This design was run with a modified .lib file in place of the original IHP SG13G2 PDK's. Gate delays, capacitances and power were changed (see the excerpt below), so these are not the results of the original IHP SG13G2. The PDK's .lef, .gds and wire RC files are unchanged.

File: config.mk
export PLATFORM = ihp-sg13g2
export DESIGN_NAME = fifo_uart_tx
export DESIGN_NICKNAME = d
export VERILOG_FILES = /design/src/rtl/fifo_uart_tx_pkg.sv /design/src/rtl/fifo_uart_tx_bit_timer.sv /design/src/rtl/fifo_uart_tx.sv
export SDC_FILE = /design/constraint.sdc
export NUM_CORES = 1
export LEC_CHECK = 0
export BUFFER_PORTS_ARGS = -buffer_cell sg13g2_buf_2
export CAP_MARGIN = 20
export CORE_MARGIN = 24
export CORE_UTILIZATION = 51
export CTS_BUF_LIST = sg13g2_buf_2
export CTS_CLUSTER_DIAMETER = 60
export DETAILED_ROUTE_END_ITERATION = 7
export GPL_TIMING_DRIVEN = 0
export LIB_FILES = /design/modified/sg13g2_stdcell_typ_1p20V_25C.lib
export PLACE_DENSITY = 0.82
export SYNTH_ARGS = -nofsm -noshare
export SYNTH_HDL_FRONTEND = slang
export SYNTH_HIERARCHICAL = 1
export SYNTH_SLANG_ARGS = --single-unit
export TNS_END_PERCENT = 1
File: constraint.sdc
create_clock -name clk -period 1.1 [get_ports clk]
set_clock_uncertainty 0.2 [all_clocks]
set_input_delay 0.33 -clock clk [delete_from_list [all_inputs] [get_ports clk]]
set_output_delay 0.33 -clock clk [all_outputs]
set_load 0.02 [all_outputs]
File: src/rtl/fifo_uart_tx_pkg.sv
`default_nettype none
//==============================================================================
// Module  : fifo_uart_tx_pkg
// Brief   : Shared states, serial line levels and sizing helper for fifo_uart_tx
// Revision: 1.0 - initial release
//==============================================================================
package fifo_uart_tx_pkg;

    typedef enum logic [2:0] {
        IDLE  = 3'd0,
        POP   = 3'd1,
        WAIT  = 3'd2,
        START = 3'd3,
        DATA  = 3'd4,
        STOP  = 3'd5
    } state_t;

    localparam logic START_BIT = 1'b0;
    localparam logic STOP_BIT  = 1'b1;

    // Width of a counter spanning 0..clks_per_bit-1 (never below one bit).
    function automatic int timer_width(input int clks_per_bit);
        return (clks_per_bit > 1) ? $clog2(clks_per_bit) : 1;
    endfunction

endpackage

`default_nettype wire

File: src/rtl/fifo_uart_tx_bit_timer.sv
`default_nettype none
//==============================================================================
// Module  : bit_timer
// Brief   : Free-running 0..CLKS_PER_BIT-1 counter flagging the last cycle of a bit
// Revision: 1.0 - initial release
//==============================================================================
module bit_timer
    import fifo_uart_tx_pkg::*;
#(
    parameter int CLKS_PER_BIT = 16
) (
    input  logic clk,
    input  logic reset,
    input  logic clear,
    output logic bit_end
);

    localparam int                 c_CNT_W = timer_width(CLKS_PER_BIT);
    localparam logic [c_CNT_W-1:0] c_LAST  = c_CNT_W'(CLKS_PER_BIT - 1);

    logic [c_CNT_W-1:0] r_count;

    always_ff @(posedge clk or negedge reset) begin
        if (!reset) begin
            r_count <= '0;
        end else if (clear || (r_count == c_LAST)) begin
            r_count <= '0;
        end else begin
            r_count <= r_count + 1'b1;
        end
    end

    assign bit_end = (r_count == c_LAST);

endmodule

`default_nettype wire

File: src/rtl/fifo_uart_tx.sv
`default_nettype none
//==============================================================================
// Module  : fifo_uart_tx
// Brief   : Pops words from a FIFO read port and sends each as a start/data/stop frame
// Revision: 1.0 - initial release
//==============================================================================
module fifo_uart_tx
    import fifo_uart_tx_pkg::*;
#(
    parameter int WIDTH        = 8,
    parameter int CLKS_PER_BIT = 16,
    parameter int RD_LATENCY   = 1
) (
    input  logic             clk,
    input  logic             reset,
    input  logic             enable,
    input  logic             fifo_empty,
    input  logic [WIDTH-1:0] fifo_data,
    output logic             fifo_read,
    output logic             tx,
    output logic             busy,
    output logic             frame_done,
    output logic [7:0]       frames_sent
);

    localparam int                  c_IDX_W     = (WIDTH > 1) ? $clog2(WIDTH) : 1;
    localparam int                  c_WAIT_W    = (RD_LATENCY > 1) ? $clog2(RD_LATENCY) : 1;
    localparam logic [c_IDX_W-1:0]  c_LAST_IDX  = c_IDX_W'(WIDTH - 1);
    localparam logic [c_WAIT_W-1:0] c_LAST_WAIT = c_WAIT_W'(RD_LATENCY - 1);

    state_t              r_state;
    state_t              w_state_next;
    logic [WIDTH-1:0]    r_shift;
    logic [c_IDX_W-1:0]  r_bit_idx;
    logic [c_WAIT_W-1:0] r_wait_cnt;
    logic [7:0]          r_frames_sent;
    logic                w_bit_end;
    logic                w_timer_clear;
    logic                w_start_ok;
    logic                w_wait_done;

    assign w_start_ok    = enable && !fifo_empty;
    assign w_wait_done   = (r_wait_cnt == c_LAST_WAIT);
    // Holding the timer clear outside the frame makes it restart at 0 on entry to START.
    assign w_timer_clear = (r_state == IDLE) || (r_state == POP) || (r_state == WAIT);

    bit_timer #(
        .CLKS_PER_BIT (CLKS_PER_BIT)
    ) u_bit_timer (
        .clk     (clk),
        .reset   (reset),
        .clear   (w_timer_clear),
        .bit_end (w_bit_end)
    );

    always_ff @(posedge clk or negedge reset) begin
        if (!reset) begin
            r_state <= IDLE;
        end else begin
            r_state <= w_state_next;
        end
    end

    always_comb begin
        w_state_next = r_state;
        case (r_state)
            IDLE:    if (w_start_ok) w_state_next = POP;
            POP:     w_state_next = WAIT;
            WAIT:    if (w_wait_done) w_state_next = START;
            START:   if (w_bit_end) w_state_next = DATA;
            DATA:    if (w_bit_end && (r_bit_idx == c_LAST_IDX)) w_state_next = STOP;
            STOP:    if (w_bit_end) w_state_next = w_start_ok ? POP : IDLE;
            default: w_state_next = IDLE;
        endcase
    end

    always_ff @(posedge clk or negedge reset) begin
        if (!reset) begin
            r_shift       <= '0;
            r_bit_idx     <= '0;
            r_wait_cnt    <= '0;
            r_frames_sent <= '0;
        end else begin
            if ((r_state == WAIT) && !w_wait_done) begin
                r_wait_cnt <= r_wait_cnt + 1'b1;
            end else begin
                r_wait_cnt <= '0;
            end

            // The word is captured once; later fifo_data activity cannot disturb the frame.
            if ((r_state == WAIT) && w_wait_done) begin
                r_shift <= fifo_data;
            end

            if (w_bit_end) begin
                if ((r_state == START) || ((r_state == DATA) && (r_bit_idx == c_LAST_IDX))) begin
                    r_bit_idx <= '0;
                end else if (r_state == DATA) begin
                    r_bit_idx <= r_bit_idx + 1'b1;
                end
            end

            if ((r_state == STOP) && w_bit_end) begin
                r_frames_sent <= r_frames_sent + 8'd1;
            end
        end
    end

    always_comb begin
        tx         = STOP_BIT;
        fifo_read  = 1'b0;
        frame_done = 1'b0;
        busy       = (r_state != IDLE);
        case (r_state)
            POP:     fifo_read  = 1'b1;
            START:   tx         = START_BIT;
            DATA:    tx         = r_shift[r_bit_idx];
            STOP:    frame_done = w_bit_end;
            default: tx         = STOP_BIT;
        endcase
    end

    assign frames_sent = r_frames_sent;

endmodule

`default_nettype wire

File: ihp-sg13g2_excerpts/config.mk
# Some lines of ihp-sg13g2/config.mk
# A value set with ?= is a default, which the design's own settings replace.
export DONT_USE_CELLS += \
sg13g2_lgcp_1 \
sg13g2_sighold \
sg13g2_slgcp_1 \
sg13g2_dfrbp_2
export IO_PLACER_V ?= Metal2
export IO_PLACER_H ?= Metal3
export CORE_MARGIN ?= 17.5
export PLACE_DENSITY ?= 0.65
export MIN_ROUTING_LAYER    ?= Metal2
export MAX_ROUTING_LAYER    ?= Metal5
File: ihp-sg13g2_excerpts/tech.lef
# Some lines of ihp-sg13g2/lef/sg13g2_tech.lef
LAYER Metal2
  TYPE ROUTING ;
  DIRECTION VERTICAL ;
  PITCH 0.48 ;
  WIDTH 0.20 ;
END Metal2
LAYER Metal3
  TYPE ROUTING ;
  DIRECTION HORIZONTAL ;
  PITCH 0.42 ;
  WIDTH 0.20 ;
END Metal3
LAYER Metal4
  TYPE ROUTING ;
  DIRECTION VERTICAL ;
  PITCH 0.48 ;
  WIDTH 0.20 ;
END Metal4
LAYER Metal5
  TYPE ROUTING ;
  DIRECTION HORIZONTAL ;
  PITCH 0.42 ;
  WIDTH 0.20 ;
END Metal5
# Some lines of ihp-sg13g2/lef/sg13g2_stdcell.lef
SITE CoreSite
  CLASS CORE ;
  SIZE 0.48 BY 3.78 ;
END CoreSite
File: ihp-sg13g2_excerpts/setRC.tcl
# Some lines of ihp-sg13g2/setRC.tcl
# Resistance in kohm and capacitance in pF, per um of wire. Final timing uses extracted values instead.
set_layer_rc -layer Metal2 -resistance 2.53519E-03 -capacitance 1.69121E-04
set_layer_rc -layer Metal3 -resistance 1.54329E-03 -capacitance 1.82832E-04
set_layer_rc -layer Metal4 -resistance 6.31424E-04 -capacitance 1.66454E-04
set_layer_rc -layer Metal5 -resistance 6.84051E-04 -capacitance 8.57431E-05
set_wire_rc -signal -resistance 2.07259E-03 -capacitance 1.73072E-04
set_wire_rc -clock -resistance 2.48603E-03 -capacitance 1.44812E-04
File: ihp-sg13g2_excerpts/modified/cells.lib
/* Modified .lib (not the original IHP SG13G2 values) */
/* An excerpt, not the whole library; the values are the modified ones that the flow read. It holds,
   for a selection of cell families, the type with the most instances after synthesis (run 1). It
   also covers part of the worst setup path after synthesis (run 1). Some of that path's arcs have
   their delay table, with only the index points near the path's slews and loads. Where several
   tables fit an arc's edges, the slowest sets its delay; tables that set no delay on this path are
   left out. Further tables are examples, with their first few index points only. Other cells,
   attributes and tables are omitted. */
/* /design/modified/sg13g2_stdcell_typ_1p20V_25C.lib (modified) */
library (sg13g2_stdcell_typ_1p20V_25C) {
  delay_model : table_lookup;
  capacitive_load_unit (1,pf);
  leakage_power_unit : "1pW";
  time_unit : "1ns";
  voltage_unit : "1V";
  nom_voltage : 1.2;
  power_lut_template (POWER_7x7ds1) {
    variable_1 : input_transition_time;
    variable_2 : total_output_net_capacitance;
  }
  lu_table_template (TIMING_DELAY_7x7ds1) {
    variable_1 : input_net_transition;
    variable_2 : total_output_net_capacitance;
  }
  power_lut_template (passive_POWER_7x1ds1) {
    variable_1 : input_transition_time;
  }
  cell (sg13g2_a21oi_1) {
    area : 9.072;
    cell_leakage_power : 61.8176;
    pin (Y) {
      direction : "output";
      function : "!((A1*A2)+B1)";
      max_capacitance : 0.3;
      timing () {
        related_pin : "B1";
        timing_sense : negative_unate;
        timing_type : combinational;
        when : "(A1 * !A2)";
        cell_rise (TIMING_DELAY_7x7ds1) {
          index_1 ("0.0186, 0.0966");
          index_2 ("0.001, 0.0234");
          values ( \
            "0.0389416, 0.156536", \
            "0.0628973, 0.187545" \
          );
        }
      }
    }
    pin (A1) {
      direction : "input";
      capacitance : 0.00337559;
    }
    pin (A2) {
      direction : "input";
      capacitance : 0.00341543;
    }
    pin (B1) {
      direction : "input";
      capacitance : 0.00322368;
    }
  }
  cell (sg13g2_and2_1) {
    area : 9.072;
    cell_leakage_power : 90.8226;
    pin (X) {
      direction : "output";
      function : "(A*B)";
      max_capacitance : 0.3;
      timing () {
        related_pin : "A";
        timing_sense : positive_unate;
        timing_type : combinational;
        cell_rise (TIMING_DELAY_7x7ds1) {
          index_1 ("0.0186, 0.0966");
          index_2 ("0.001, 0.0234, 0.039");
          values ( \
            "0.0450823, 0.0918558, 0.121574", \
            "0.0669713, 0.114407, 0.144073" \
          );
        }
      }
    }
    pin (A) {
      direction : "input";
      capacitance : 0.00294937;
    }
    pin (B) {
      direction : "input";
      capacitance : 0.0029419;
    }
  }
  cell (sg13g2_buf_8) {
    area : 23.5872;
    cell_leakage_power : 477.956;
    pin (X) {
      direction : "output";
      function : "A";
      max_capacitance : 2.4;
      timing () {
        related_pin : "A";
        timing_sense : positive_unate;
        timing_type : combinational;
        cell_rise (TIMING_DELAY_7x7ds1) {
          index_1 ("0.0186, 0.0966");
          index_2 ("0.001, 0.1872");
          values ( \
            "0.0525182, 0.120988", \
            "0.0880578, 0.157633" \
          );
        }
      }
    }
    pin (A) {
      direction : "input";
      capacitance : 0.00736657;
    }
  }
  cell (sg13g2_dfrbpq_1) {
    area : 48.9888;
    cell_leakage_power : 530.937;
    pin (Q) {
      direction : "output";
      function : "IQ";
      max_capacitance : 0.3;
      timing () {
        related_pin : "CLK";
        timing_sense : non_unate;
        timing_type : rising_edge;
        cell_rise (TIMING_DELAY_7x7ds1) {
          index_1 ("0.0186, 0.0966");
          index_2 ("0.001, 0.0234, 0.039");
          values ( \
            "0.137555, 0.194969, 0.233087", \
            "0.170617, 0.228538, 0.266758" \
          );
        }
      }
    }
    pin (CLK) {
      direction : "input";
      capacitance : 0.00221574;
      internal_power () {
        rise_power (passive_POWER_7x1ds1) {
          index_1 ("0.0186, 0.0966, 0.174");
          values ( \
            "0.0109363, 0.0105539, 0.01058" \
          );
        }
      }
    }
    pin (D) {
      direction : "input";
      capacitance : 0.0011357;
    }
    pin (RESET_B) {
      direction : "input";
      capacitance : 0.00406933;
    }
    ff (IQ,IQN) {
      clear : "RESET_B'";
      clocked_on : "CLK";
      next_state : "D";
    }
  }
  cell (sg13g2_inv_1) {
    area : 5.4432;
    cell_leakage_power : 69.3035;
    pin (Y) {
      direction : "output";
      function : "!(A)";
      max_capacitance : 0.3;
      timing () {
        related_pin : "A";
        timing_sense : negative_unate;
        timing_type : combinational;
        cell_rise (TIMING_DELAY_7x7ds1) {
          index_1 ("0.0186, 0.0966, 0.174");
          index_2 ("0.001, 0.0234, 0.039");
          values ( \
            "0.0141896, 0.0585789, 0.0884145", \
            "0.027485, 0.0878915, 0.118916", \
            "0.0341269, 0.111111, 0.145754" \
          );
        }
      }
    }
    pin (A) {
      direction : "input";
      capacitance : 0.00278143;
    }
  }
  cell (sg13g2_mux2_1) {
    area : 18.144;
    cell_leakage_power : 231.559;
    pin (X) {
      direction : "output";
      function : "(!S*A0)+(S*A1)";
      max_capacitance : 0.3;
      internal_power () {
        related_pin : "S";
        rise_power (POWER_7x7ds1) {
          index_1 ("0.0186, 0.0966, 0.174");
          index_2 ("0.001, 0.0234");
          values ( \
            "0.0125259, 0.0130512", \
            "0.0123999, 0.0128985", \
            "0.0123568, 0.0127577" \
          );
        }
      }
    }
    pin (A0) {
      direction : "input";
      capacitance : 0.00278055;
    }
    pin (A1) {
      direction : "input";
      capacitance : 0.00288461;
    }
    pin (S) {
      direction : "input";
      capacitance : 0.00505031;
    }
  }
  cell (sg13g2_mux4_1) {
    area : 38.1024;
    pin (X) {
      direction : "output";
      function : "(A0*(!S0*!S1))+(A1*(S0*!S1))+(A2*(!S0*S1))+(A3*(S0*S1))";
      max_capacitance : 0.3;
      timing () {
        related_pin : "S0";
        timing_sense : negative_unate;
        timing_type : combinational;
        when : "(A2 * !A3 * S1)";
        cell_fall (TIMING_DELAY_7x7ds1) {
          index_1 ("0.0186, 0.0966");
          index_2 ("0.001, 0.0234");
          values ( \
            "0.187042, 0.264748", \
            "0.225051, 0.302622" \
          );
        }
      }
    }
    pin (A0) {
      direction : "input";
      capacitance : 0.0027824;
    }
    pin (A1) {
      direction : "input";
      capacitance : 0.00275974;
    }
    pin (A2) {
      direction : "input";
      capacitance : 0.00278105;
    }
    pin (A3) {
      direction : "input";
      capacitance : 0.00284281;
    }
    pin (S0) {
      direction : "input";
      capacitance : 0.00824878;
    }
    pin (S1) {
      direction : "input";
      capacitance : 0.00501805;
    }
  }
  cell (sg13g2_nand3_1) {
    area : 9.072;
    cell_leakage_power : 51.439;
    pin (Y) {
      direction : "output";
      function : "!(A*B*C)";
      max_capacitance : 0.3;
      timing () {
        related_pin : "A";
        timing_sense : negative_unate;
        timing_type : combinational;
        cell_rise (TIMING_DELAY_7x7ds1) {
          index_1 ("0.0186, 0.0966, 0.174");
          index_2 ("0.001, 0.0234");
          values ( \
            "0.0197263, 0.0688281", \
            "0.0379565, 0.101923", \
            "0.0470027, 0.128223" \
          );
        }
      }
    }
    pin (A) {
      direction : "input";
      capacitance : 0.00305256;
    }
    pin (B) {
      direction : "input";
      capacitance : 0.00319006;
    }
    pin (C) {
      direction : "input";
      capacitance : 0.00315792;
    }
  }
  cell (sg13g2_nor2_1) {
    area : 7.2576;
    cell_leakage_power : 61.3634;
    pin (Y) {
      direction : "output";
      function : "!(A+B)";
      max_capacitance : 0.3;
    }
    pin (A) {
      direction : "input";
      capacitance : 0.00337515;
    }
    pin (B) {
      direction : "input";
      capacitance : 0.00324016;
    }
  }
  cell (sg13g2_nor2b_1) {
    area : 9.072;
    pin (Y) {
      direction : "output";
      function : "!(A+!B_N)";
      max_capacitance : 0.3;
      timing () {
        related_pin : "B_N";
        timing_sense : positive_unate;
        timing_type : combinational;
        cell_fall (TIMING_DELAY_7x7ds1) {
          index_1 ("0.0186, 0.0966, 0.174");
          index_2 ("0.001, 0.0234");
          values ( \
            "0.0388929, 0.0745265", \
            "0.0609337, 0.0973467", \
            "0.0746156, 0.111676" \
          );
        }
      }
    }
    pin (A) {
      direction : "input";
      capacitance : 0.00324506;
    }
    pin (B_N) {
      direction : "input";
      capacitance : 0.00251518;
    }
  }
  cell (sg13g2_o21ai_1) {
    area : 9.072;
    cell_leakage_power : 141.837;
    pin (Y) {
      direction : "output";
      function : "!((A1+A2)*B1)";
      max_capacitance : 0.3;
      timing () {
        related_pin : "A1";
        timing_sense : negative_unate;
        timing_type : combinational;
        cell_rise (TIMING_DELAY_7x7ds1) {
          index_1 ("0.0186, 0.0966");
          index_2 ("0.001, 0.0234");
          values ( \
            "0.0394365, 0.13194", \
            "0.0562555, 0.151059" \
          );
        }
      }
    }
    pin (A1) {
      direction : "input";
      capacitance : 0.00316926;
    }
    pin (A2) {
      direction : "input";
      capacitance : 0.00314016;
    }
    pin (B1) {
      direction : "input";
      capacitance : 0.00301705;
    }
  }
  cell (sg13g2_xnor2_1) {
    area : 14.5152;
    cell_leakage_power : 109.07;
    pin (Y) {
      direction : "output";
      function : "!(A^B)";
      max_capacitance : 0.3;
      timing () {
        related_pin : "A";
        timing_sense : non_unate;
        timing_type : combinational;
        cell_rise (TIMING_DELAY_7x7ds1) {
          index_1 ("0.0186, 0.0966");
          index_2 ("0.001, 0.0234");
          values ( \
            "0.0473246, 0.162181", \
            "0.0712859, 0.190167" \
          );
        }
      }
      internal_power () {
        related_pin : "B";
        rise_power (POWER_7x7ds1) {
          index_1 ("0.0186, 0.0966");
          index_2 ("0.001, 0.0234");
          values ( \
            "0.00604554, 0.00602042", \
            "0.00578928, 0.00590909" \
          );
        }
      }
    }
    pin (A) {
      direction : "input";
      capacitance : 0.00607153;
    }
    pin (B) {
      direction : "input";
      capacitance : 0.00549537;
    }
  }
}
(results with the modified .lib)
### After elaboration in Yosys (flattened, before gate mapping)

Index checks and enable logic that the tools add are counted.

| operators by class | value |
|---|---|
| $add $sub $neg | 4 |
| $lt $le $gt $ge | 1 |
| equal/unequal tests | 12 |
| mux-type cells | 16 |
| bitwise gates (word level) | 1 |
| reductions and logical operators | 16 |

Operator list:

| cell | count |
|---|---|
| $mux W3 | 7 |
| $pmux W3 S6 | 1 |
| $ne A2 B2 Y1 const B | 5 |
| $eq A3 B3 Y1 const B | 3 |
| $add A8 B1 Y8 const B | 1 |
| $eq A3 B2 Y1 const B | 2 |
| $logic_and A1 B1 Y1 | 6 |
| $mux W1 | 5 |
| $reduce_and A5 Y1 | 1 |
| $add A4 B1 Y4 const B | 1 |
| $eq A4 B4 Y1 const B | 1 |
| $logic_or A1 B1 Y1 | 4 |
| $lt A3 B4 Y1 const B | 1 |
| $mux W4 | 1 |
| $add A3 B1 Y3 const B | 1 |
| $bmux W1 S3 | 1 |
| $eq A3 B1 Y1 const B | 1 |
| $logic_not A3 Y1 | 1 |
| $reduce_bool A3 Y1 | 1 |
| $pmux W1 S2 | 1 |
| $reduce_and A2 Y1 | 1 |
| $reduce_bool A2 Y1 | 1 |
| $add A1 B1 Y1 const B | 1 |
| $logic_not A1 Y1 | 1 |
| $not A1 Y1 | 1 |

| word-level totals | value |
|---|---|
| bits in registers | 27 |
| input port bits | 12 |
| output and inout bits | 12 |
| logic and storage cells | 56 |

### Depth between registers and ports, before layout

Gate-level depths: netlist (run 1).

| logic depth | value |
|---|---|
| word-level depth | 5 |
| mapped depth | 6 |

### Modules after synthesis

The synthesis (run 1) kept the hierarchy.

Modules (own cells, without submodules):

| module | instances | cells an instance | area each (µm²) |
|---|---|---|---|
| fifo_uart_tx | 1 | 95 | 2021.2 |
| bit_timer | 1 | 15 | 297.6 |

### Least setup slack after synthesis (run 1)

No wires, ideal clock.

| timing | value |
|---|---|
| path kind | reg-to-output |
| start point | register r_bit_idx[2] |
| end point | output port tx |
| data arrival time | 0.636 ns |
| data required time | 0.570 ns |
| slack | -0.066 ns |
| cell stages (with the launch flop) | 6 |
| path through | dfrbpq_1 -> buf_8 -> mux4_1 -> nor2b_1 -> a21oi_1 -> a21oi_1 |

| between the ends | value |
|---|---|
| longest elaborated chain between the ends | 3 |

RTL lines:

| what | line | source |
|---|---|---|
| from (decl) | fifo_uart_tx.sv:34 | `logic [c_IDX_W-1:0] r_bit_idx;` |
| from (signal assigned) | fifo_uart_tx.sv:99 | `r_bit_idx <= r_bit_idx + 1'b1;` |
| $bmux W1 S3 | fifo_uart_tx.sv:117 | `DATA: tx = r_shift[r_bit_idx];` |
| $mux W1 (not written as such) | fifo_uart_tx.sv:117 |  |
| $pmux W1 S2 | fifo_uart_tx.sv:114 | `case (r_state)` |
| to (decl) | fifo_uart_tx.sv:20 | `output logic tx,` |

Every way passes these cells. The select of a mux whose other input is x is not followed.

### Worst setup path in the final report (run 1)

Same ends and word-level chain as after synthesis.

### The excerpt's cells in the synthesized netlist (run 1)

Instances and area:

| cell type | count | total area (µm²) |
|---|---|---|
| dfrbpq_1 | 26 | 1273.7 |
| mux2_1 | 10 | 181.4 |
| xnor2_1 | 9 | 130.6 |
| a21oi_1 | 7 | 63.5 |
| nor2_1 | 7 | 50.8 |
| nand3_1 | 6 | 54.4 |
| inv_1 | 5 | 27.2 |
| o21ai_1 | 3 | 27.2 |
| mux4_1 | 2 | 76.2 |
| buf_8 | 2 | 47.2 |
| and2_1 | 2 | 18.1 |
| nor2b_1 | 2 | 18.1 |
| other types (15) | 29 | 350.2 |
| all cells | 110 | 2318.8 |

### Slew, load and delay along the worst setup path after synthesis (run 1)

No wires, ideal clock.

| launch | value |
|---|---|
| path kind | reg-to-output |
| clock arrival at the launching flip-flop | 0.0000 ns |

Arc by arc:

| cell type | pins | transitions | input slew (ns) | load capacitance (pF) | cell delay (ns) |
|---|---|---|---|---|---|
| dfrbpq_1 | CLK -> Q | rise -> rise | 0.0000 | 0.0075 | 0.1463 |
| buf_8 | A -> X | rise -> rise | 0.0370 | 0.0317 | 0.0722 |
| mux4_1 | S0 -> X | rise -> fall | 0.0282 | 0.0025 | 0.1968 |
| nor2b_1 | B_N -> Y | fall -> fall | 0.0355 | 0.0031 | 0.0471 |
| a21oi_1 | B1 -> Y | fall -> rise | 0.0168 | 0.0035 | 0.0513 |
| a21oi_1 | A2 -> Y | rise -> fall | 0.0504 | 0.0200 | 0.1220 |

| at the end point | value |
|---|---|
| data arrival time | 0.6357 ns |
| data required time | 0.5700 ns |
| slack | -0.0657 ns |

(results with the modified .lib)
==> impl_metrics.json, run 1 <==
{
  "cts_max_level": 2,
  "hold_depth": 1,
  "rr_endpoint": "r_bit_idx[2]$_DFFE_PN0P_",
  "cts.sinks": 26,
  "syn-num-nets": 122,
  "cp-start-kind": "flip-flop",
  "relSlewSlack": 0.9016,
  "hp-class": "flip-flop to flip-flop",
  "numCtsBuffers": 5,
  "tightest_slew_ps": 246.8,
  "fin_ws_ps": -309.3,
  "layout_common_cells": "buf_2, dfrbpq_1, mux2_1",
  "ios": 24,
  "layout_commonest_cell": "buf_2",
  "drt_iter0_drc": 36,
  "ys_types": 27,
  "clockBufferDepth": 2,
  "first_pass_iters": 4,
  "n_tap_cell": 0,
  "yosys.area.top_type_share": 0.5493,
  "start_util": 0.5370,
  "drv_slew": 0,
  "netlist_instances": 110,
  "wl_um": 3732,
  "final_area_mm2": 0.002732,
  "grt_max_degree": 9,
  "tritoncts": "built",
  "drive_gt1_frac": 0.3514,
  "r2r-start": "u_bit_timer/r_count[0]$_DFF_PN0_",
  "clk_latency_ps": 180,
  "reg2reg_slack_ps": 20,
  "cts.clk_slew.worst_paths_ps": 60,
  "grt_pass1_vias": 896,
  "power_density_mw_per_mm2": 1018,
  "ys_seq_area_frac": 0.5493,
  "setup_viol": 4,
  "die_h_um": 115.4,
  "area_growth_pct": 17.84,
  "min-delay-start": "u_bit_timer/r_count[0]$_DFF_PN0_",
  "rsz0062_at_grt": "yes",
  "status": "finished with violations",
  "cap_violations": 0,
  "r2r_cells": 6,
  "drv_fanout": 0,
  "num_vias": 872,
  "hold_ws_ps": 33.68,
  "nets": 160,
  "fin_crit_ps": 1409,
  "ctsHoldBuffers": 0,
  "max_freq_ghz": 0.7096,
  "vdd_drop_max_mv": 4.980,
  "holdPathEnd": "u_bit_timer/r_count[0]$_DFF_PN0_",
  "grt_remaining_overflow": 0,
  "core_area_mm2": 0.004318,
  "port_buffers": 23,
  "place_area_mm2": 0.002589,
  "cts_root_buffer": "buf_2",
  "wire_per_inst_um": 25.22,
  "place_congestion": 0.4620,
  "fin_crit_sh": 1.281,
  "grt_pass1_wl_um": 5911,
  "crit_type": "flip-flop to output pin",
  "final-hold-violation-count": 0,
  "die_w_um": 115.4,
  "num-fill-cells": 205,
  "ys_warn_count": 4,
  "cp_data_arrival_time_ps": 880,
  "synthTopCellsByArea": "dfrbpq_1, mux2_1, xnor2_1, mux4_1, a21oi_1",
  "avgSynthCellArea_um2": 21.08,
  "rows": 17,
  "antenna_left": 0,
  "track_usage": 0.03998,
  "cp_max_fo": 3,
  "via_per_inst": 5.892,
  "die_area_mm2": 0.01332,
  "cp-end-kind": "output pin",
  "failed_checks": "setup timing",
  "synth-seq-cells": 26,
  "antennaDiodeCount": 0,
  "crit_required_ps": 570,
  "antenna_found_initial": 0,
  "p_leak_nw": 95.27,
  "synth_area_mm2": 0.002319,
  "synth_top_area_cell": "dfrbpq_1",
  "drc": 0,
  "hpwl_um": 2920
}
-- layout make-up --
type                            count  area [um^2]  area share
Inverter                            5        27.22    0.009960
Sequential cell                    26         1281      0.4688
Buffer                              5        108.9     0.03984
Timing Repair Buffer               32        324.8      0.1189
Multi-Input combinational cell     73        927.2      0.3393
Clock buffer                        7        63.50     0.02324
-- layer usage --
layer	vias to the layer above	global-route usage	wire, um
Metal1	476	-	-
Metal2	369	0.1148	2316
Metal3	25	0.05267	1347
Metal4	2	0	65
Metal5	-	0	3
-- synth_stat cells --
master / number
buf_8: 2
nand2b_2: 1
xnor2_1: 9
and4_1: 1
inv_1: 5
nand3_1: 6
o21ai_1: 3
nor2_2: 2
and2_1: 2
xor2_1: 3
a221oi_1: 1
mux4_1: 2
nand4_1: 4
and3_1: 1
dfrbpq_1: 26
nor2b_1: 2
nand2_1: 5
mux2_1: 10
nor3_1: 3
nand2_2: 1
buf_16: 1
buf_2: 1
buf_1: 2
a21oi_1: 7
nor3_2: 2
nor2_1: 7
nand2b_1: 1
-- worst max-delay path, cell delays in order, from the launching register on --
cell,delay [ps]
dfrbpq_1,170
buf_8,70
mux4_1,210
nor2b_2,60
a21oi_2,60
a21oi_2,60
buf_8,80
-- registers in the layout, indices dropped and copies added (netlist names) --
name,count
r_shift,8
frames_sent,8
r_bit_idx,3
u_bit_timer/r_count,4
r_state,3
-- cells by family (layout without fill, tap and decap cells) --
family | after synthesis | in the layout | share of synthesized area
mux | 12 | 12 | 0.1111
simple gates | 38 | 38 | 0.1573
flops | 26 | 26 | 0.5493
buf+inv | 11 | 49 | 0.06182
compound gates | 11 | 11 | 0.04538
xor+xnor | 12 | 12 | 0.07512
-- metrics by stage --
| step | setup TNS, ps | util | power [mW] | std cells | worst slack (ps) |
|---|---|---|---|---|---|
| after detailed placement | -1123 | 0.5996 | 2.449 | 140 | -208.3 |
| after global routing | -1349 | 0.6328 | 2.907 | 148 | -364.9 |
| final | -985.9 | 0.6328 | 2.781 | 148 | -309.3 |
| after floorplan | -49.71 | - | 2.288 | 110 | -26.98 |
| after global placement | -545.8 | 0.5878 | 2.400 | 133 | -186.3 |
| after CTS | -1028 | 0.6286 | 2.774 | 148 | -316.9 |
-- where the power goes --
part	switching (mW)	internal, mW
clock network	0.161	0.103
logic	0.301	0.497
registers	0.103	1.62
total	0.565	2.22
-- how the worst max path moves through the flow --
stage	from	end	slack, ps	cells after the start
floorplan	r_bit_idx[2]$_DFFE_PN0P_	tx	-30	5
global placement	u_bit_timer/r_count[0]$_DFF_PN0_	frame_done	-190	5
detailed placement	u_bit_timer/r_count[0]$_DFF_PN0_	frame_done	-210	5
CTS	r_bit_idx[2]$_DFFE_PN0P_	tx	-320	6
global route	r_bit_idx[2]$_DFFE_PN0P_	tx	-360	6
finish	r_bit_idx[2]$_DFFE_PN0P_	tx	-310	6
-- what timing repair did --
action | CTS | global route
cloned | 0 | 0
setup buffers | 2 | 0
setup endpoints to repair | 21 | 19
hold endpoints to repair | 0 | 0
pin swaps | 3 | 0
gates resized for setup | 10 | 5
Note: power is estimated with default switching activity, not from simulation.
==> inputs of run 2 (changes only) <==
--- a/config.mk
+++ b/config.mk
@@ -5,8 +5,8 @@
 export SDC_FILE = /design/constraint.sdc
 export NUM_CORES = 1
 export LEC_CHECK = 0
-export BUFFER_PORTS_ARGS = -buffer_cell sg13g2_buf_2
-export CAP_MARGIN = 20
+export BUFFER_PORTS_ARGS = -buffer_cell sg13g2_buf_4
+export CAP_MARGIN = 25
 export CORE_MARGIN = 24
 export CORE_UTILIZATION = 51
 export CTS_BUF_LIST = sg13g2_buf_2
(results with the modified .lib)
==> impl_metrics.json, run 2 (synthesis gave the netlist of run 1 again) <==
{
  "status": "finished with violations",
  "failed_checks": "setup timing",
  "cp_data_arrival_time_ps": 870,
  "numCtsBuffers": 5,
  "max_freq_ghz": 0.7124,
  "nets": 162,
  "cts_max_level": 2,
  "final-hold-violation-count": 0,
  "setup_viol": 6,
  "critPathTopFamily": "multiplexers",
  "cts.sinks": 26,
  "clockBufferDepth": 2,
  "fin_util": 0.6807,
  "wire_per_inst_um": 26.17,
  "cp_max_fo": 3,
  "crit_buf_inv": 2,
  "crit_required_ps": 570,
  "fin_crit_sh": 1.276,
  "layout_common_cells": "buf_4, dfrbpq_1, mux2_1, dfrbpq_2",
  "area_growth_pct": 26.76,
  "first_pass_iters": 4,
  "drt_iter0_drc": 73,
  "wl_um": 3926,
  "grt_pass1_wl_um": 6379,
  "pre_cts_ws_ps": -209.0,
  "cp-end-kind": "output pin",
  "r2r_cells": 6,
  "p_leak_nw": 88.38,
  "cp-start-kind": "flip-flop",
  "n_tap_cell": 0,
  "ctsHoldBuffers": 0,
  "clk_latency_ps": 190,
  "crit_type": "flip-flop to output pin",
  "rows": 17,
  "num-fill-cells": 196,
  "die_w_um": 115.4,
  "rsz0062_at_grt": "yes",
  "die_h_um": 115.4,
  "core_area_mm2": 0.004318,
  "cp_common_cell": "a21oi_2",
  "relSlewSlack": 0.9036,
  "place_congestion": 0.4631,
  "max_stage_delay_ps": 200,
  "cp.depth": 6,
  "via_per_inst": 5.940,
  "crit_slowest_cell": "mux4_1",
  "grt_max_degree": 9,
  "grt_remaining_overflow": 0,
  "tritoncts": "built",
  "power_density_mw_per_mm2": 952.4,
  "ios": 24,
  "hp-class": "flip-flop to flip-flop",
  "antennaDiodeCount": 0,
  "drc": 0,
  "port_buffers": 23,
  "antenna_found_initial": 0,
  "track_usage": 0.04303,
  "drive_gt1_frac": 0.4000,
  "cts.clk_slew.worst_paths_ps": 60,
  "cts_root_buffer": "buf_2",
  "vdd_drop_max_mv": 9.250,
  "layout_commonest_cell": "buf_4",
  "path_cells": "buf_8 -> mux4_1 -> nor2b_2 -> a21oi_2 -> a21oi_2 -> buf_4",
  "hold_depth": 1,
  "drv_fanout": 0,
  "fin_crit_ps": 1404,
  "tightest_slew_ps": 241.6,
  "drv_slew": 0,
  "cap_violations": 0,
  "grt_pass1_vias": 940,
  "hpwl_um": 2958,
  "antenna_left": 0,
  "num_vias": 891,
  "start_util": 0.5370,
  "die_area_mm2": 0.01332,
  "fin_ws_ps": -303.7
}
==> run 2: path summary, 6_finish.rpt <==
check / slack, ps / endpoint / from
worst max-delay path: -300 / tx / r_bit_idx[2]$_DFFE_PN0P_
worst min register to register: 40 / u_bit_timer/r_count[0]$_DFF_PN0_ / u_bit_timer/r_count[0]$_DFF_PN0_
worst max register to register: -20 / frames_sent[7]$_DFFE_PN0P_ / u_bit_timer/r_count[1]$_DFF_PN0_
worst min-delay path: 40 / u_bit_timer/r_count[0]$_DFF_PN0_ / u_bit_timer/r_count[0]$_DFF_PN0_
max in group asynchronous: 260 / r_bit_idx[0]$_DFFE_PN0P_ / reset
min in group asynchronous: 320 / r_state[0]$_DFFE_PN0P_ / reset
==> run 2: routing by layer <==
metal,GRT usage,wire [um],vias up
Metal3,0.05739,1449,14
Metal4,0,47,0
Metal2,0.1226,2429,396
Metal5,0,0,-
Metal1,-,-,481
==> run 2: per-stage QoR <==
step	instances	hold WS, ps	area [um^2]	power [mW]	TNS, ps
after floorplan	110	21.55	2330	2.288	-49.71
after global placement	133	33.74	2664	2.423	-527.9
after detailed placement	140	40.52	2714	2.465	-1025
after CTS	148	58.40	2889	2.787	-976.2
after global routing	150	46.49	2939	2.936	-1488
final	150	35.20	2939	2.799	-889.2
==> run 2: area by class of cell <==
class / count / area (um^2) / share of cell area
clock buffers: 7 / 63.50 / 0.02160
repair buffers: 34 / 486.3 / 0.1654
multi-input cells: 73 / 923.5 / 0.3142
flip-flops and latches: 26 / 1292 / 0.4395
inverters: 5 / 27.22 / 0.009259
plain buffers: 5 / 147.0 / 0.05000
==> run 2: worst reg2reg max path, stage by stage (launching register included) <==
cell and delay [ps]:
dfrbpq_2 180, nand3_1 110, nor2_2 90, nand2_2 90, nor3_2 130, nand4_1 130
xnor2_1 100
==> run 2: where the power goes <==
| group | switching (mW) | internal (mW) | total (mW) |
|---|---|---|---|
| sequential | 0.102 | 1.62 | 1.72 |
| clock | 0.168 | 0.103 | 0.271 |
| combinational | 0.301 | 0.503 | 0.804 |
==> run 2: timing repair <==
| item | CTS | global route |
|---|---|---|
| gates resized for setup | 14 | 13 |
| setup buffers | 2 | 2 |
| pin swaps | 2 | 10 |
| cloned | 0 | 0 |
| setup endpoints to repair | 20 | 28 |
==> inputs of run 3 (changes only) <==
--- a/config.mk
+++ b/config.mk
@@ -5,13 +5,14 @@
 export SDC_FILE = /design/constraint.sdc
 export NUM_CORES = 1
 export LEC_CHECK = 0
-export BUFFER_PORTS_ARGS = -buffer_cell sg13g2_buf_4
+export ABC_AREA = 1
 export CAP_MARGIN = 25
 export CORE_MARGIN = 24
-export CORE_UTILIZATION = 51
+export CORE_UTILIZATION = 56
 export CTS_BUF_LIST = sg13g2_buf_2
 export CTS_CLUSTER_DIAMETER = 60
 export DETAILED_ROUTE_END_ITERATION = 7
+export DONT_BUFFER_PORTS = 1
 export GPL_TIMING_DRIVEN = 0
 export LIB_FILES = /design/modified/sg13g2_stdcell_typ_1p20V_25C.lib
 export PLACE_DENSITY = 0.82
(results with the modified .lib)
==> impl_metrics.json, run 3 <==
{
  "first_pass_iters": 4,
  "route.metal4.wl_um": 124,
  "synth-seq-cells": 26,
  "crit_required_ps": 570,
  "avgSynthCellArea_um2": 15.65,
  "clkPwrFrac": 0.101,
  "layout_commonest_cell": "nor2_1",
  "synthTopCellsByArea": "dfrbpq_1, nor2_1, o21ai_1, inv_1, mux2_1",
  "synth_top_area_cell": "dfrbpq_1",
  "cts_root_buffer": "buf_2",
  "hp-class": "primary input to async pin",
  "num_vias": 1066,
  "die_area_mm2": 0.01271,
  "die_h_um": 112.8,
  "cp-end-kind": "output pin",
  "ys_types": 22,
  "cp_max_fo": 7,
  "layout_common_cells": "nor2_1, o21ai_1, buf_1",
  "seq_power_share": 0.613,
  "cp_data_arrival_time_ps": 700,
  "p_total_mw": 2.709,
  "track_usage": 0.05127,
  "nets": 194,
  "wl_um": 4379,
  "core_area_mm2": 0.003890,
  "fin_crit_sh": 1.115,
  "cts.clk_slew.worst_paths_ps": 70,
  "cp-start-kind": "flip-flop",
  "cts.sinks": 26,
  "netlist_instances": 150,
  "wire_per_inst_um": 24.06,
  "hpwl_um": 2869,
  "final_area_mm2": 0.002727,
  "drive_gt1_frac": 0.2418,
  "rsz0062_at_grt": "yes",
  "drt_iter0_drc": 134,
  "place_congestion": 0.5108,
  "antenna_found_initial": 0,
  "area_growth_pct": 16.15,
  "status": "finished with violations",
  "wl_metal3_um": 1805,
  "clk_latency_ps": 190,
  "grt_pass1_vias": 1071,
  "setup_viol": 7,
  "port_buffers": 0,
  "crit_type": "flip-flop to output pin",
  "rows": 16,
  "syn-num-nets": 162,
  "cts_max_level": 2,
  "vdd_drop_max_mv": 6.593,
  "tightest_slew_ps": 167.8,
  "die_w_um": 112.8,
  "drc": 0,
  "max_freq_ghz": 0.8154,
  "failed_checks": "setup timing",
  "final-hold-violation-count": 0,
  "synthFlopType": "dfrbpq_1",
  "antenna_left": 0,
  "p_leak_nw": 74.34,
  "antennaDiodeCount": 0,
  "grt_max_degree": 27,
  "fin_crit_ps": 1226,
  "internal-power_mw": 2.050,
  "synth_commonest_cells": "nor2_1, dfrbpq_1, inv_1",
  "grt_pass1_wl_um": 6955,
  "clockBufferDepth": 2,
  "yosysMostFrequentCell": "nor2_1",
  "synth_area_mm2": 0.002348,
  "ys_warn_count": 4,
  "combPwrFrac": 0.286,
  "drv_slew": 0,
  "fin_ws_ps": -126.4,
  "wl_metal2_um": 2450,
  "tritoncts": "built",
  "start_util": 0.6035,
  "cap_violations": 0,
  "ios": 24,
  "yosys.area.top_type_share": 0.5425,
  "numCtsBuffers": 5,
  "n_tap_cell": 0,
  "p_switching_mw": 0.6584,
  "place_area_mm2": 0.002355,
  "p_sw_frac": 0.2431,
  "via_per_inst": 5.857,
  "drv_fanout": 0,
  "ys_seq_area_frac": 0.5425,
  "power_density_mw_per_mm2": 993.2,
  "relSlewSlack": 0.9331,
  "grt_remaining_overflow": 0
}
run 3: cell count changes in the layout (fill, tap and decap cells not counted), moves of 4 or more:
| cell | before | now |
|---|---|---|
| buf_4 | 23 | 0 |
| nor2_2 | 4 | 8 |
| o21ai_1 | 3 | 19 |
| nand2_1 | 5 | 11 |
| nor2b_1 | 1 | 7 |
| xnor2_1 | 9 | 3 |
| inv_1 | 5 | 15 |
| mux2_1 | 10 | 5 |
| inv_2 | 0 | 5 |
| nor2_1 | 5 | 21 |
| buf_1 | 7 | 19 |
run 3: logic make-up (layout without fill, tap and decap cells):
kind of cell    after synthesis  count (layout)  synth area share
mux                           5               5           0.03864
compound gates               23              23           0.08887
flops                        26              26            0.5425
simple gates                 67              67            0.2349
xor+xnor                      4               4           0.02473
buf+inv                      25              57           0.07032
run 3: critical path, stage by stage, from the launching register on:
cell and delay (ps):
dfrbpq_2 220, nor2_1 40, nor3_1 80, o21ai_1 40, nand3_1 40, nor2_2 20, nor2_2 70
run 3: layout make-up:
| cell class | count | area, um^2 |
|---|---|---|
| multi-input combinational | 99 | 958.0 |
| clock buffer | 7 | 63.50 |
| inverter | 22 | 139.7 |
| sequential | 26 | 1288 |
| buffer | 2 | 32.66 |
| fill | 171 | 1163 |
| timing repair buffer | 26 | 244.9 |
run 3: worst paths after layout:
check	start	end	slack, ps	cells after the start
max	r_bit_idx[2]$_DFFE_PN0P_	tx	-130	6
min	reset	r_bit_idx[2]$_DFFE_PN0P_	20	0
max reg2reg	u_bit_timer/r_count[0]$_DFF_PN0_	u_bit_timer/r_count[2]$_DFF_PN0_	-30	13
min reg2reg	r_shift[7]$_DFFE_PN0P_	r_shift[7]$_DFFE_PN0P_	40	2
max in group asynchronous	reset	frames_sent[2]$_DFFE_PN0P_	650	0
min in group clk	fifo_data[4]	r_shift[4]$_DFFE_PN0P_	20	2
run 3: power by group through the flow:
stage,Clock (mW),Sequential (mW),Combinational (mW)
6_report,0.274,1.66,0.775
5_1_grt,0.313,1.67,0.874
4_1_cts,0.280,1.65,0.701
3_5_place_dp,0,1.67,0.615
3_3_place_gp,0,1.66,0.579
2_1_floorplan,0,1.64,0.515
run 3: routing by layer:
metal	track usage	part of all wire
Metal5	0	0
Metal4	0.001139	0.028
Metal3	0.07133	0.41
Metal2	0.1416	0.56
run 3: timing repair:
action | 4_1_cts | 5_1_grt
hold buffers | 2 | 0
endpoints found under the hold margin | 2 | 0
pin swaps | 3 | 4
setup endpoints to repair | 10 | 12
setup buffers | 24 | 1
resized for setup | 16 | 17
run 3: per-stage QoR:
stage	setup slack [ps]	utilization	hold slack, ps	cells	setup TNS [ps]
global placement	-31.17	0.6035	21.50	150	-54.58
global route	-202.2	0.7010	-1.846	182	-1047
detailed placement	-70.57	0.6054	28.01	151	-239.0
finish	-126.4	0.7010	20.65	182	-371.7
floorplan	44.39	-	13.45	150	0
CTS	-120.6	0.6833	4.414	183	-491.4
